--- src/rtl/nic8_pkg.sv ---
// Shared definitions for the nic8 control path: sequencer states,
// instruction field positions, and source/destination codes.
package nic8_pkg;

  typedef enum logic [1:0] {
    ST_FETCH = 2'd0,
    ST_EXEC  = 2'd1,
    ST_HALT  = 2'd2
  } state_t;

  localparam int IR_SRC_MSB = 7;
  localparam int IR_SRC_LSB = 6;
  localparam int IR_DST_MSB = 5;
  localparam int IR_DST_LSB = 3;
  localparam int IR_OP_MSB  = 2;
  localparam int IR_OP_LSB  = 0;

  localparam logic [1:0] SRC_A   = 2'b00;
  localparam logic [1:0] SRC_X   = 2'b01;
  localparam logic [1:0] SRC_ALU = 2'b10;
  localparam logic [1:0] SRC_IMM = 2'b11;

  localparam logic [2:0] DST_A    = 3'b000;
  localparam logic [2:0] DST_B    = 3'b001;
  localparam logic [2:0] DST_X    = 3'b010;
  localparam logic [2:0] DST_Q    = 3'b011;
  localparam logic [2:0] DST_OUT  = 3'b100;
  localparam logic [2:0] DST_PC   = 3'b101;
  localparam logic [2:0] DST_PCZ  = 3'b110;
  localparam logic [2:0] DST_HALT = 3'b111;

  function automatic logic [1:0] ir_src(input logic [7:0] ir);
    return ir[IR_SRC_MSB:IR_SRC_LSB];
  endfunction

  function automatic logic [2:0] ir_dst(input logic [7:0] ir);
    return ir[IR_DST_MSB:IR_DST_LSB];
  endfunction

  function automatic logic [2:0] ir_op(input logic [7:0] ir);
    return ir[IR_OP_MSB:IR_OP_LSB];
  endfunction

endpackage

--- src/rtl/instr_decode.sv ---
// Combinational strobe decode for the sequencer: turns (state, ir, zero)
// into destination loads, bus-source enables and PC control.
module instr_decode
  import nic8_pkg::*;
(
  input  logic [1:0] i_state,
  input  logic [7:0] i_ir,
  input  logic       i_zero,
  output logic [4:0] o_load,
  output logic [3:0] o_assert_n,
  output logic       o_jump_take,
  output logic       o_pc_skip
);

  logic [1:0] w_src;
  logic [2:0] w_dst;

  assign w_src = ir_src(i_ir);
  assign w_dst = ir_dst(i_ir);

  // o_load order is {a, b, x, q, out}; o_assert_n order is {a, x, alu, rom}.
  always_comb begin
    o_load      = 5'b00000;
    o_assert_n  = 4'b1111;
    o_jump_take = 1'b0;
    o_pc_skip   = 1'b0;
    if ((i_state == ST_EXEC) && (w_dst != DST_HALT)) begin
      case (w_src)
        SRC_A:   o_assert_n[3] = 1'b0;
        SRC_X:   o_assert_n[2] = 1'b0;
        SRC_ALU: o_assert_n[1] = 1'b0;
        default: o_assert_n[0] = 1'b0;
      endcase
      case (w_dst)
        DST_A:   o_load[4]   = 1'b1;
        DST_B:   o_load[3]   = 1'b1;
        DST_X:   o_load[2]   = 1'b1;
        DST_Q:   o_load[1]   = 1'b1;
        DST_OUT: o_load[0]   = 1'b1;
        DST_PC:  o_jump_take = 1'b1;
        DST_PCZ: o_jump_take = i_zero;
        default: o_jump_take = 1'b0;
      endcase
      o_pc_skip = (w_src == SRC_IMM);
    end
  end

endmodule

--- src/rtl/bus_sequencer.sv ---
// nic8 bus sequencer: two-cycle FETCH/EXEC machine owning PC, IR and halt,
// driving the data-bus source enables and destination load strobes.
module bus_sequencer
  import nic8_pkg::*;
(
  input  logic       clk,
  input  logic       reset,
  input  logic       run,
  output logic [7:0] rom_addr,
  input  logic [7:0] rom_data,
  input  logic [7:0] dbus,
  input  logic       zero,
  input  logic       carry,
  output logic       load_a,
  output logic       load_b,
  output logic       load_x,
  output logic       load_q,
  output logic       load_out,
  output logic       assert_a_n,
  output logic       assert_x_n,
  output logic       assert_alu_n,
  output logic       assert_rom_n,
  output logic [2:0] alu_op,
  output logic       halted
);

  state_t     r_state;
  logic [7:0] r_pc;
  logic [7:0] r_ir;

  state_t     w_state_nxt;
  logic [7:0] w_pc_nxt;
  logic [7:0] w_ir_nxt;
  logic [4:0] w_load;
  logic [3:0] w_assert_n;
  logic       w_jump_take;
  logic       w_pc_skip;
  logic       w_unused_carry;

  assign w_unused_carry = carry;

  instr_decode u_decode (
    .i_state    (r_state),
    .i_ir       (r_ir),
    .i_zero     (zero),
    .o_load     (w_load),
    .o_assert_n (w_assert_n),
    .o_jump_take(w_jump_take),
    .o_pc_skip  (w_pc_skip)
  );

  always_ff @(posedge clk) begin
    if (reset) begin
      r_state <= ST_FETCH;
      r_pc    <= 8'h00;
      r_ir    <= 8'h00;
    end else begin
      r_state <= w_state_nxt;
      r_pc    <= w_pc_nxt;
      r_ir    <= w_ir_nxt;
    end
  end

  // A taken jump replaces the operand skip; PC wraps naturally at 8 bits.
  always_comb begin
    w_state_nxt = r_state;
    w_pc_nxt    = r_pc;
    w_ir_nxt    = r_ir;
    case (r_state)
      ST_FETCH: begin
        if (run) begin
          w_ir_nxt    = rom_data;
          w_pc_nxt    = r_pc + 8'd1;
          w_state_nxt = ST_EXEC;
        end
      end
      ST_EXEC: begin
        if (w_jump_take) begin
          w_pc_nxt = dbus;
        end else if (w_pc_skip) begin
          w_pc_nxt = r_pc + 8'd1;
        end
        w_state_nxt = (ir_dst(r_ir) == DST_HALT) ? ST_HALT : ST_FETCH;
      end
      ST_HALT: w_state_nxt = ST_HALT;
      default: w_state_nxt = ST_FETCH;
    endcase
  end

  // Loads are masked by reset so nothing commits on a resetting edge.
  assign load_a   = w_load[4] & ~reset;
  assign load_b   = w_load[3] & ~reset;
  assign load_x   = w_load[2] & ~reset;
  assign load_q   = w_load[1] & ~reset;
  assign load_out = w_load[0] & ~reset;

  assign assert_a_n   = w_assert_n[3];
  assign assert_x_n   = w_assert_n[2];
  assign assert_alu_n = w_assert_n[1];
  assign assert_rom_n = w_assert_n[0];

  assign rom_addr = r_pc;
  assign alu_op   = ir_op(r_ir);
  assign halted   = (r_state == ST_HALT);

endmodule

--- config.mk ---
export PLATFORM = ihp-sg13g2
export DESIGN_NAME = bus_sequencer
export DESIGN_NICKNAME = d
export VERILOG_FILES = /design/src/rtl/nic8_pkg.sv /design/src/rtl/instr_decode.sv /design/src/rtl/bus_sequencer.sv
export SDC_FILE = /design/constraint.sdc
export NUM_CORES = 1
export LEC_CHECK = 0
export BUFFER_PORTS_ARGS = -buffer_cell sg13g2_buf_2
export CAP_MARGIN = 20
export CORE_UTILIZATION = 50
export DETAILED_ROUTE_END_ITERATION = 10
export PLACE_DENSITY = 0.76
export SETUP_SLACK_MARGIN = 0.5
export SLEW_MARGIN = 20
export SYNTH_ARGS = -nofsm -noshare
export SYNTH_HDL_FRONTEND = slang
export SYNTH_SLANG_ARGS = --single-unit
--- constraint.sdc ---
create_clock -name clk -period 3.32 [get_ports clk]
set_input_delay 0.664 -clock clk [delete_from_list [all_inputs] [get_ports clk]]
set_output_delay 0.664 -clock clk [all_outputs]
set_load 0.005 [all_outputs]
==> results by stage, run 1 <==
Worst setup path:
- The critical path starts at reset.
- The cell count of the worst reg-to-reg path is 6.
- The kind of critical path is input pin to primary output.
- Data arrives at the worst endpoint at 1.31 ns.
- The worst setup path is launched from an input pin.
- In this run the register-to-register setup slack is 2.03 ns.
- In this run the worst path has a maximum fanout of 8.
- In this run the critical register-to-register path is captured at rom_addr[5].
- STA classifies the critical path endpoint as a primary output.
- For the worst setup path, the data required time is 2.66 ns.
- The startpoint identified for the worst register-to-register timing path is r_state[1].

Detailed routing:
- The number of antenna-violating nets in the routed design is 0.
- Dividing the detail-routed via count by the number of cells gives approximately 5.5.
- The post-detailed-routing wire length is 4.23 mm.
- Dividing the detail-routed wire length by the instance count gives 20.2 µm.
- In the detailed route, the total length drawn on Metal4 is 117 µm.
- After the first detailed-routing iteration, the DRC count stood at 53.
- The first detailed-routing pass ran for 4 iterations.
- Detailed routing placed a total of 1.60 mm of wire on Metal3.
- The sum of routed wire segments on Metal2 is 2.52 mm.
- The detailed router placed 1142 vias in this run.
- After detailed routing, the number of remaining DRC violations is 0.

Finish:
- The area overhead of the layout relative to synthesis is 23.5%.
- Fill cells in the final layout number around 210.
- After the last flow step, the layout net total stands at between 200 and 250.
- Once layout is done, the placed cells without fillers occupy between 2000 and 3000 µm².
- The leading cell type in the layout, fill and taps excluded is sg13g2_buf_2.
- The repair_antennas step left the layout with diodes totalling 0.
- The layout cell share with drive strength beyond 1 is 23.0%.
- Leaving out fill and tap cells, the most frequent cells in the layout are 45 x sg13g2_buf_2, 30 x sg13g2_nand2_1, 18 x sg13g2_dfrbpq_1, 18 x sg13g2_tiehi.

STA:
- The max-slew violation count came to 0.
- The total of endpoints with negative setup slack in the final report is 0.
- The number of max-fanout violations in the final report was 0.
- Setup repair after global routing left no endpoint under its margin.
- The maximum achievable frequency is between 500 and 600 MHz.
- At the pin with the least slew margin, the transition time is 0.497 ns.
- The final hold violation count is 0.
- The clock period minus worst slack is 1.98 ns.
- Summed over all failing endpoints, the final setup total negative slack is 0 ns.
- The final period utilization is 59.5%.
- The worst-case clock skew is 0.00550 ns.
- The relative slew slack is 80.2%.

Yosys:
- The flop and latch count out of synthesis is 18.
- The count of warnings emitted by yosys is 1.
- The cell count after synthesis came out at 149.
- The cell taking the most area after synthesis is sg13g2_dfrbpq_1.
- After synthesis, the largest area contributor takes up between 40% and 50% of total cell area.
- Synthesis instantiated 25 different standard cells from the library.
- Averaged over all synthesized cells, the footprint is 14.1 µm².
- The netlist area before placement is approximately 2100 µm².
- By area the synthesized netlist is led by sg13g2_dfrbpq_1 42%, sg13g2_nand2_1 10%, sg13g2_mux2_1 6.1%.
- Sequential cells were found to cover 42.1% of the synthesized design area.

Clock network:
- Hold repair after CTS inserted 0 buffers.
- After clock tree synthesis, the clock-pin slew on the worst setup and hold paths is 0.05 ns.
- TritonCTS built the clock tree.
- The clock buffer count from CTS is 5.
- The clock tree synthesis step divided the H-tree into 2 levels.
- In this run, post-CTS repair resized a total of 0 instances.
- The root buffer selected by CTS is sg13g2_buf_2.
- In this run the deepest clock path goes through 2 buffers.
- CTS saw 18 sinks.
- The clock reaches the later pin of the worst-skew pair after 0.18 ns.
- The post-CTS setup repair buffer count is 0.

Power:
- VDD sags by at most around 2.8 mV.
- The combinational cell fraction of total power is under 10%.
- The net switching component of the power is approximately 0.000077 W.
- The leakage power total is a little under 90 nW.
- Dividing total power by cell area gives a power density of 166 nW/µm².
- The internal portion of the total power is 0.000352 W.
- Net switching is 17.9% of the power.
- The share of total power dissipated in sequential elements is 71.9%.
- The clock share of power is 18.5%.

Global route:
- The pin count of the biggest net entering global routing is 9.
- The number of antenna violations at the first check in global routing is 0.
- The global-route wire length before repair is 6.94 mm.
- The via count of the first global-routing pass is approximately 1200.
- For this run, the total global-route usage over all layers was measured as 6.36%.
- The total overflow left after global routing is 0.

Die:
- For this floorplan the total number of well-tap instances is 0.
- The die is around 100 µm tall.
- The die covers 9950 µm².
- Row generation in the floorplan step produced 16 rows.
- The floorplan step set the die width to approximately 100 µm.
- The number of I/O pins is 42.
- Once the floorplan was initialized, standard cells occupied between 50% and 60% of the core.
- The placeable core area is 3890 µm².

Min path:
- In this run the most critical hold path is launched from r_ir[1].
- The worst hold path stage count is 2.
- The worst hold endpoint is r_ir[1].
- The tightest min-delay check is of the flop to flop type.

Run status:
- The flow ran to the end, and the final reports show no timing, DRC or antenna violations.

Placement:
- The quantity of I/O buffers inserted on ports is 40.
- Summing all placed instances gives a cell area of 2530 µm².
- The congestion estimate from routability-driven global placement came to 0.508.
- The detailed-placement wirelength estimate is about 3.5 mm.

Run:
- Max-cap violations in this run came to 0.
power by group through the flow:
stage	clock (W)	combinational [W]	sequential [W]
final	0.0000795	0.0000409	0.000308
after CTS	0.0000820	0.0000410	0.000308
after global placement	0	0.0000395	0.000313
after global routing	0.0000913	0.0000462	0.000309
after floorplan	0	0.0000246	0.000312
after detailed placement	0	0.0000408	0.000313
worst max path at each step:
stage | endpoint | depth (start not counted)
after floorplan | load_a | 3
after global placement | load_a | 5
after detailed placement | load_x | 5
after CTS | load_x | 5
after global routing | load_x | 5
final | load_x | 5
critical path, cell delays in order:
cell and delay (ns):
sg13g2_buf_2 0.08, sg13g2_inv_1 0.13, sg13g2_nand3b_1 0.20, sg13g2_nor3_1 0.13, sg13g2_buf_2 0.11
area by class of cell:
class / instances / area (µm²) / area share [%]
inverters: 10 / 54.4 / 2.10
clock inverters: 2 / 10.9 / 0.420
flip-flops and latches: 18 / 882 / 34.1
tie cells: 18 / 131 / 5.05
multi-input cells: 111 / 1070 / 41.2
repair buffers: 45 / 399 / 15.4
clock buffers: 5 / 45.4 / 1.75
cell usage after synthesis:
| library cell | n |
|---|---|
| sg13g2_nor3_2 | 1 |
| sg13g2_buf_8 | 1 |
| sg13g2_or2_1 | 1 |
| sg13g2_a21oi_2 | 2 |
| sg13g2_o21ai_1 | 7 |
| sg13g2_tiehi | 1 |
| sg13g2_nor3_1 | 12 |
| sg13g2_dfrbpq_1 | 18 |
| sg13g2_nand3_1 | 3 |
| sg13g2_nand2b_1 | 1 |
| sg13g2_nor2_1 | 11 |
| sg13g2_a21o_1 | 1 |
| sg13g2_and4_1 | 1 |
| sg13g2_a221oi_1 | 1 |
| sg13g2_nand2_1 | 30 |
| sg13g2_inv_1 | 10 |
| sg13g2_buf_2 | 2 |
| sg13g2_and2_1 | 1 |
| sg13g2_nand3b_1 | 5 |
| sg13g2_buf_1 | 6 |
| sg13g2_nor4_1 | 2 |
| sg13g2_a21oi_1 | 12 |
| sg13g2_nand4_1 | 9 |
| sg13g2_nor2b_1 | 4 |
| sg13g2_mux2_1 | 7 |
logic make-up after synthesis:
group,share of synthesized area [%]
buffers and inverters,6.67
multiplexers,6.06
flip-flops,42.1
AO/OA/AOI/OAI,10.9
other,0.346
AND/OR/NAND/NOR,33.9
through the flow:
| stage | cells | setup slack, ns | util, % | total power, W | hold slack, ns |
|---|---|---|---|---|---|
| finish | 209 | 1.34 | 66.6 | 0.000429 | 0.304 |
| global route | 209 | 1.23 | 66.6 | 0.000446 | 0.328 |
| CTS | 209 | 1.36 | 66.6 | 0.000431 | 0.307 |
| detailed placement | 202 | 1.36 | 65.1 | 0.000354 | 0.292 |
| global placement | 202 | 1.40 | 65.1 | 0.000352 | 0.287 |
| floorplan | 166 | 1.67 | - | 0.000336 | 0.276 |
sequential cells by signal (all words and copies together), names as in the netlist:
register / flops
rom_addr: 8
r_ir: 8
r_state: 2
metal layers:
metal | vias to the layer above | global-route usage (%) | part of all wire (%)
Metal4 | 0 | 0 | 2.8
Metal2 | 492 | 18.4 | 59
Metal3 | 25 | 8.36 | 38
Metal1 | 625 | - | -
Metal5 | - | 0 | 0
(Power assumes the default switching activity.)
==> inputs of run 2 (changes only) <==
ABC_AREA = 1   (was unset)
CORE_UTILIZATION = 46   (was 50)
PLACE_DENSITY = 0.74   (was 0.76)
clock period = 1.8 ns   (was 3.32 ns; I/O delays follow)
==> run 2 against run 1 <==
  * Die area up 0.87%
  * Clock skew down 0.00061 ns
  * Routed wire length up 7.1%
  * Combinational power rose to 3.1 times the previous value
  * Flip-flop and latch count unchanged
  * Core utilization up 4.9 points
  * Clock power up 84%
  * Sequential share of layout area down 2.3 points
  * Non-clock buffer count up 28
  * Largest power group unchanged
==> results by stage, run 2 <==
Run status:
- The run finished with clean final reports.

Min path:
- The path class of the lowest-slack min-delay path is flop to flop.

Die:
- The area of the die is 10000 µm².
- The tap cell count is 0.
- The die outline height is about 100 µm.
- The number of I/O pins is 42.
- The core region is 3920 µm².
- The standard-cell row count is 16.
- In this run the horizontal extent of the chip is 100 µm.
- The starting utilization of the core area is 49.9%.

Yosys:
- Ranked by instance count, the synthesized netlist is headed by 23 x sg13g2_nand2_1, 18 x sg13g2_dfrbpq_1, 18 x sg13g2_inv_1, 17 x sg13g2_a21oi_1, 17 x sg13g2_nor2_1.
- By instance count, the leading cell after synthesis is sg13g2_nand2_1.
- For this run, the number of Yosys warnings is 1.
- Summing the areas of all compound-gate instances in the mapped netlist gives 14.9% of the synthesized area.
- The post-synthesis cell count is roughly 150.
- The post-synthesis share of cell area spent on and, or, nand and nor gates is roughly 31%.
- Summing every instance area after synthesis gives 1950 µm².
- The top flip-flop cell by instance count after synthesis is sg13g2_dfrbpq_1.
- Of all cell types, the one taking the most synthesized area is sg13g2_dfrbpq_1.
- The number of unique standard cell types used by synthesis is 17.
- The synthesized area per cell is 12.9 µm².
- After synthesis, the cell types taking the most area are sg13g2_dfrbpq_1 45%, sg13g2_nand2_1 8.5%, sg13g2_a21oi_1 7.9%.
- Of the total synthesized cell area, the portion taken by XOR and XNOR cells is 0%.
- For this run, the register share of the synthesized area comes to ~45%.
- The share of Yosys cell area claimed by the top area cell type is 45.1%.
- The flop and latch count out of synthesis is 18.
- By area, the combinational part of the netlist is dominated by simple AND/OR/NAND/NOR gates.
- Multiplexer cells account for 0% of the synthesized area.

Detailed routing:
- Wires add up to 4.53 mm.
- The number of detailed-routing iterations run before antenna repair is 4.
- Dividing the detail-routed wire length by the instance count gives 18.7 µm.
- The DRC violation count after routing is 0.
- Dividing the detail-routed via count by the number of cells gives 5.01.
- The number of antenna-violating nets in the routed design is 0.
- The via total after detailed routing is 1212.
- The initial detailed-routing violation count is 96.

Global route:
- The overflow left after global routing is 0.
- The number of antenna violations at the first check in global routing is 0.
- The via count of the first global-routing pass is around 1200.
- The total track usage is 6.51%.
- Entering global routing, the biggest net connects 9 pins.
- The first global-routing pass estimated 6.91 mm of wire.

Worst setup path:
- On the worst path, the slowest cell contributes a delay of 0.20 ns.
- The worst setup path is captured at a primary output.
- The data required time of the critical path is 1.44 ns.
- The largest driver fanout on the critical path is 5.
- The critical path goes through inv_2 > nor2_2 > nand3_1 > buf_2 > nor2_2 > buf_2.
- The worst setup path is launched from a flop.
- On the critical path, the stage with the largest delay is an instance of sg13g2_dfrbpq_2.
- Data arrives at the worst endpoint at between 0.9 and 1 ns.
- The kind of critical path is flop to primary output.

Finish:
- The final layout contains 263 nets.
- The top cell types in the final layout, fill and taps aside, are 51 x sg13g2_buf_2, 25 x sg13g2_buf_1, 20 x sg13g2_nand2_1.
- The final instance area is 2800 µm².
- Compared with the post-synthesis result, the final layout area differs by 43.3%.
- The leading cell type in the layout, fill and taps excluded is sg13g2_buf_2.
- The layout has 197 filler cells.
- The area of the multi-input gates is between 900 and 1000 µm².
- The diode insertion count for antenna repair is 0.
- The area occupied by registers is 889 µm².
- The post-route netlist has 32.2% of its cells at a drive strength greater than 1.

STA:
- The routed design could run at a clock period as short as about 1.3 ns.
- The final hold violation count is 0.
- Setup repair after global routing could not meet its margin everywhere.
- The maximum achievable frequency is 776 MHz.
- Across all hold checks on the routed design, the worst slack comes to 0.294 ns.
- In this run the tightest slew margin relative to its limit is 91.1%.
- On the final layout, the worst clock skew is ~0.0049 ns.
- The number of max-fanout violations in the final report was 0.
- Setup violations remaining at the end of the flow were counted as 0.
- For the final routed database, the setup TNS stands at 0 ns.
- The max-slew violation count is 0.
- The pin slew with the least headroom to its limit is 0.223 ns.
- Dividing the final minimum period by the clock period gives 71.6%.

Run:
- Across the run, the number of max-cap violations was 0.

Clock network:
- Buffers inserted to repair hold after CTS numbered 0.
- The root buffer selected by CTS is sg13g2_buf_2.
- After clock tree synthesis, the clock-pin slew on the worst setup and hold paths is 0.06 ns.
- Clock tree synthesis found a total of 18 sinks.
- The worst-case clock buffer depth is 2.
- The H-tree generated during clock tree synthesis spans 2 levels.
- The TritonCTS clock tree is done.
- The clock buffer count from CTS is 5.
- At the later pin of the worst-skew pair, clock insertion delay measures 0.19 ns.

Power:
- The power per unit of standard cell area is about 300 nW/µm².
- The leakage power total is 85.5 nW.
- The peak supply drop is ~3.5 mV.

Placement:
- The final estimated routing congestion in global placement is 0.498.
- The wire-length estimate of the detail-placed layout is 3.31 mm.
- The post-place instance area is 2440 µm².
- The quantity of I/O buffers inserted on ports is 40.
-- run 2: cell count changes after synthesis, sizes merged, moves of 2 or more --
cell,before,now
inv,10,20
nand3,3,12
nor2,11,20
nand4,9,1
o21ai,7,15
mux2,7,0
nand2,30,24
nor3,13,7
nand3b,5,0
a21oi,14,17
nor2b,4,7
buf,9,7
-- run 2: per-layer routing --
| layer | part of all wire (%) | track usage [%] | routed length [µm] |
|---|---|---|---|
| Metal2 | 58 | 17.4 | 2620 |
| Metal4 | 3.0 | 0.299 | 138 |
| Metal5 | 0.64 | 0 | 29 |
| Metal3 | 39 | 9.38 | 1750 |
-- run 2: final timing paths --
check	cells past startpoint	start	slack, ns	to
worst max-delay path	6	r_state[0]	0.51	load_b
worst min-delay path	2	r_ir[1]	0.29	r_ir[1]
worst max register to register	9	r_ir[4]	0.60	rom_addr[0]
worst min register to register	2	r_ir[1]	0.29	r_ir[1]
-- run 2: report_power, final --
part / switching [W] / total [W] / internal, W
clock: 0.0000877 / 0.000146 / 0.0000585
combinational: 0.0000667 / 0.000127 / 0.0000605
sequential: 0.0000137 / 0.000584 / 0.000570
-- run 2: final cells by class --
type	count	area share (%)
multi-input combinational	106	34.3
clock buffer	5	1.62
clock inverter	2	0.389
sequential	18	31.8
tie	18	4.67
inverter	20	4.15
timing repair buffer	73	23.1
-- run 2: worst max-delay path, delay by kind of cell (launching register included) --
family / cells / cell delay, ns
simple gates: 3 / 0.30
buf+inv: 3 / 0.24
flops: 1 / 0.20
-- run 2: what timing repair did --
item                       in CTS  in global routing
setup buffers                   8                 18
pin swaps                       3                  6
resized for setup               5                 24
setup endpoints to repair      11                 22
-- run 2: logic make-up (layout without fill, tap and decap cells) --
| family | Yosys count | after routing |
|---|---|---|
| other | 1 | 18 |
| buffers and inverters | 27 | 100 |
| AOI/OAI and AO/OA | 32 | 32 |
| and+or+nand+nor | 74 | 74 |
| DFF | 18 | 18 |
-- run 2: stage by stage --
| stage | power (W) | std cells | setup slack, ns | util, % |
|---|---|---|---|---|
| 2_1_floorplan | 0.000645 | 169 | 0.709 | - |
| 3_3_place_gp | 0.000685 | 209 | 0.398 | 62.3 |
| 3_5_place_dp | 0.000689 | 209 | 0.374 | 62.3 |
| 4_1_cts | 0.000839 | 224 | 0.482 | 65.6 |
| 5_1_grt | 0.000898 | 242 | 0.459 | 71.4 |
| 6_report | 0.000857 | 242 | 0.512 | 71.4 |
==> inputs of run 3 (changes only) <==
ABC_AREA = 0   (was 1)
CORE_UTILIZATION = 47   (was 46)
PLACE_DENSITY = 0.75   (was 0.74)
clock period = 1.15 ns   (was 1.8 ns; I/O delays follow)
==> run 3 against run 2 <==
  * The flow now finishes with violations (negative setup slack)
  * Clock power up 71%
  * Sequential share of layout area down 3.7 points
  * Core utilization up 4.3 points
  * Hold slack worse by 0.11 ns
  * Clock skew up 0.0016 ns
  * Largest power group unchanged
==> results by stage, run 3 (synthesis results as in run 1) <==
Run status:
- The flow ran to the end, but the final reports show violations.
- The final reports fail on negative setup slack.

Finish:
- The sequential cells in the finished layout cover a total of 905 µm².
- The diode insertion count for antenna repair is 0.
- Once layout is complete, the utilization of the core stands at 75.7%.
- For this run, the post-layout net count is ~270.
- Of the cells placed in the final design, the portion with a size suffix greater than 1 is 45.6%.
- The fill cell instance count of the final layout is 191.
- Summing all multi-input logic gate instances after layout gives 1240 µm².
- The top cell types in the final layout, fill and taps aside, are 55 x sg13g2_buf_2, 31 x sg13g2_buf_1, 18 x sg13g2_tiehi.
- From synthesis to final layout, the design area changed by 53.9%.
- The post-layout instance count excluding filler cells is 252.
- The leading cell type in the layout, fill and taps excluded is sg13g2_buf_2.

Worst setup path:
- At the worst endpoint, the arrival time is 1.30 ns.
- In this run the worst path has a maximum fanout of 4.
- The worst setup path startpoint is r_state[0].
- The worst setup path is launched from a flop.
- The worst setup path is captured at a flop.
- The worst register-to-register path begins at r_state[0].
- The worst reg2reg path endpoint is rom_addr[6].
- The cell repeated most along the worst path is sg13g2_buf_2.
- The kind of critical path is flop to flop.
- In this design, the stage delay of the slowest critical-path cell is ~0.21 ns.
- For the worst flop-to-flop path, the logic depth is 9.
- The setup slack of the worst register-to-register path is -0.07 ns.
- Among all stages on the critical path, the largest delay is contributed by sg13g2_dfrbpq_2.
- For the worst setup path, the data required time is 1.23 ns.
- The signal on the critical path passes through buf_1 > nand3b_1 > buf_2 > a21oi_2 > buf_2 > nor3_2 > buf_2 > nor3_1 > o21ai_1.

STA:
- The pin slew with the least headroom to its limit is 0.224 ns.
- The worst-case clock skew is 0.00651 ns.
- The relative slew slack is 91.1%.
- Setup repair after global routing could not meet its margin everywhere.
- After layout, the worst setup slack is -0.0669 ns.
- The max-slew violation count came to 0.
- The number of max-fanout violations in the final report is 0.
- For the finished layout, the period the worst path requires is 1.22 ns.
- The post-route setup TNS is -0.351 ns.
- The final hold violation count is 0.
- The total of endpoints with negative setup slack in the final report is 11.
- Static timing analysis puts the maximum clock frequency at 822 MHz.
- The final period utilization is 106%.

Die:
- The starting utilization of the core area is 49.2%.
- The area of the die is 10400 µm².
- The floorplan has 17 rows.
- In this run the count of I/O pins placed on the die edge is 42.
- The die outline height is 102 µm.
- The tap cell count is 0.
- The placeable core area is 4260 µm².
- The floorplan step set the die width to 102 µm.

Min path:
- The launch point of the worst hold path is rom_data[6].
- The worst hold path stage count is 3.
- The worst hold path terminates at r_ir[6].
- The path class of the lowest-slack min-delay path is input pin to flop.

Global route:
- In the global route stage, overall resource usage came out at between 6 and 7%.
- The via count of the first global-routing pass is 1295.
- The total overflow left after global routing is 0.
- Entering global routing, the biggest net connects 9 pins.
- The number of antenna violations at the first check in global routing came to 0.
- The first global-routing pass estimated around 8 mm of wire.

Clock network:
- The number of levels the H-tree was split into is 2.
- The clock passes through at most 2 buffers.
- The TritonCTS clock tree is done.
- The cell sitting at the root of the clock tree is a sg13g2_buf_2.
- The clock insertion delay at the later pin of the skew report is 0.20 ns.
- After clock tree synthesis, the clock-pin slew on the worst setup and hold paths is roughly 0.06 ns.
- The sink count of the clock tree is 18.
- The number of hold buffers added after CTS was 0.
- TritonCTS created 5 clock buffers.

Power:
- For this design the ratio of total power to cell area is between 400 and 500 nW/µm².
- IR analysis of the VDD net gives a maximum drop of 4.48 mV.
- The leakage power total is 87.3 nW.
- Summing internal, switching and leakage power gives roughly 0.0013 W.

Detailed routing:
- The average wire per standard cell is 21.9 µm.
- The vias per cell is approximately 5.6.
- After detailed routing, the number of remaining DRC violations is 0.
- The detail route stage leaves a number of antenna-violating nets equal to 0.
- Wires add up to 5.51 mm.
- The initial detailed-routing violation count is 112.
- For this run, the detailed router's first-pass iteration total came to 4.
- Summing over every cut layer, the via total after detailed routing is 1407.

Placement:
- Counting tap cells, the placed design contains a total of 210 instances.
- The detailed-placement wirelength estimate is 3.62 mm.
- The final estimated routing congestion in global placement is approximately 0.5.
- Buffers placed on the I/O ports in this run total 40.

Run:
- Across the run, the number of max-cap violations was 0.
run 3: changes by cell type in the layout (fill, tap and decap cells not counted), sizes merged, moves of 3 or more:
cell	before	now
a21oi	17	14
nor2b	7	4
o21ai	15	7
nor3	7	13
mux2	0	7
nand3b	0	5
inv	22	12
nor2	20	11
buf	78	93
nand3	12	3
nand2	24	30
nand4	1	9
run 3: final cells by class:
type,count,area share [%]
repair buffers,87,25.7
clock buffers,6,1.63
multi-input cells,111,38.3
inverters,10,1.91
tie cells,18,4.05
flip-flops and latches,18,28.1
clock inverters,2,0.338
run 3: routing by layer:
layer   global-route usage, %  up-vias  wire length (µm)
Metal2                   19.3      640              3150
Metal1                      -      711                 -
Metal5                      0        -                 0
Metal3                   9.66       56              2030
Metal4                  0.188        0               331
run 3: worst max-delay path by stage:
stage,depth (start not counted),end
floorplan,6,rom_addr[2]
global placement,6,rom_addr[1]
detailed placement,6,rom_addr[6]
CTS,4,load_a
global route,5,load_x
finish,9,rom_addr[6]
run 3: through the flow:
stage               hold WS, ns  cell area (µm²)  worst slack [ns]
finish                    0.185             3220           -0.0669
global route              0.157             3220            -0.132
CTS                       0.178             3020          -0.00371
detailed placement        0.296             2600           -0.0113
global placement          0.286             2600            0.0509
floorplan                 0.276             2230             0.118
run 3: power breakdown:
group	internal, W	switching (W)	total (W)
clock	0.000101	0.000148	0.000249
combinational	0.0000876	0.0000976	0.000185
sequential	0.000878	0.0000180	0.000896
run 3: repair_timing:
item,in CTS,in global routing
pin swaps,16,12
gates resized for setup,47,20
endpoints found under the setup margin,39,39
setup buffers,21,13
run 3: worst max-delay path: cells and delay by family, from the launching register on:
kind,cells,cell delay [ns]
buf+inv,4,0.41
simple gates,3,0.31
flops,1,0.21
compound gates,2,0.16
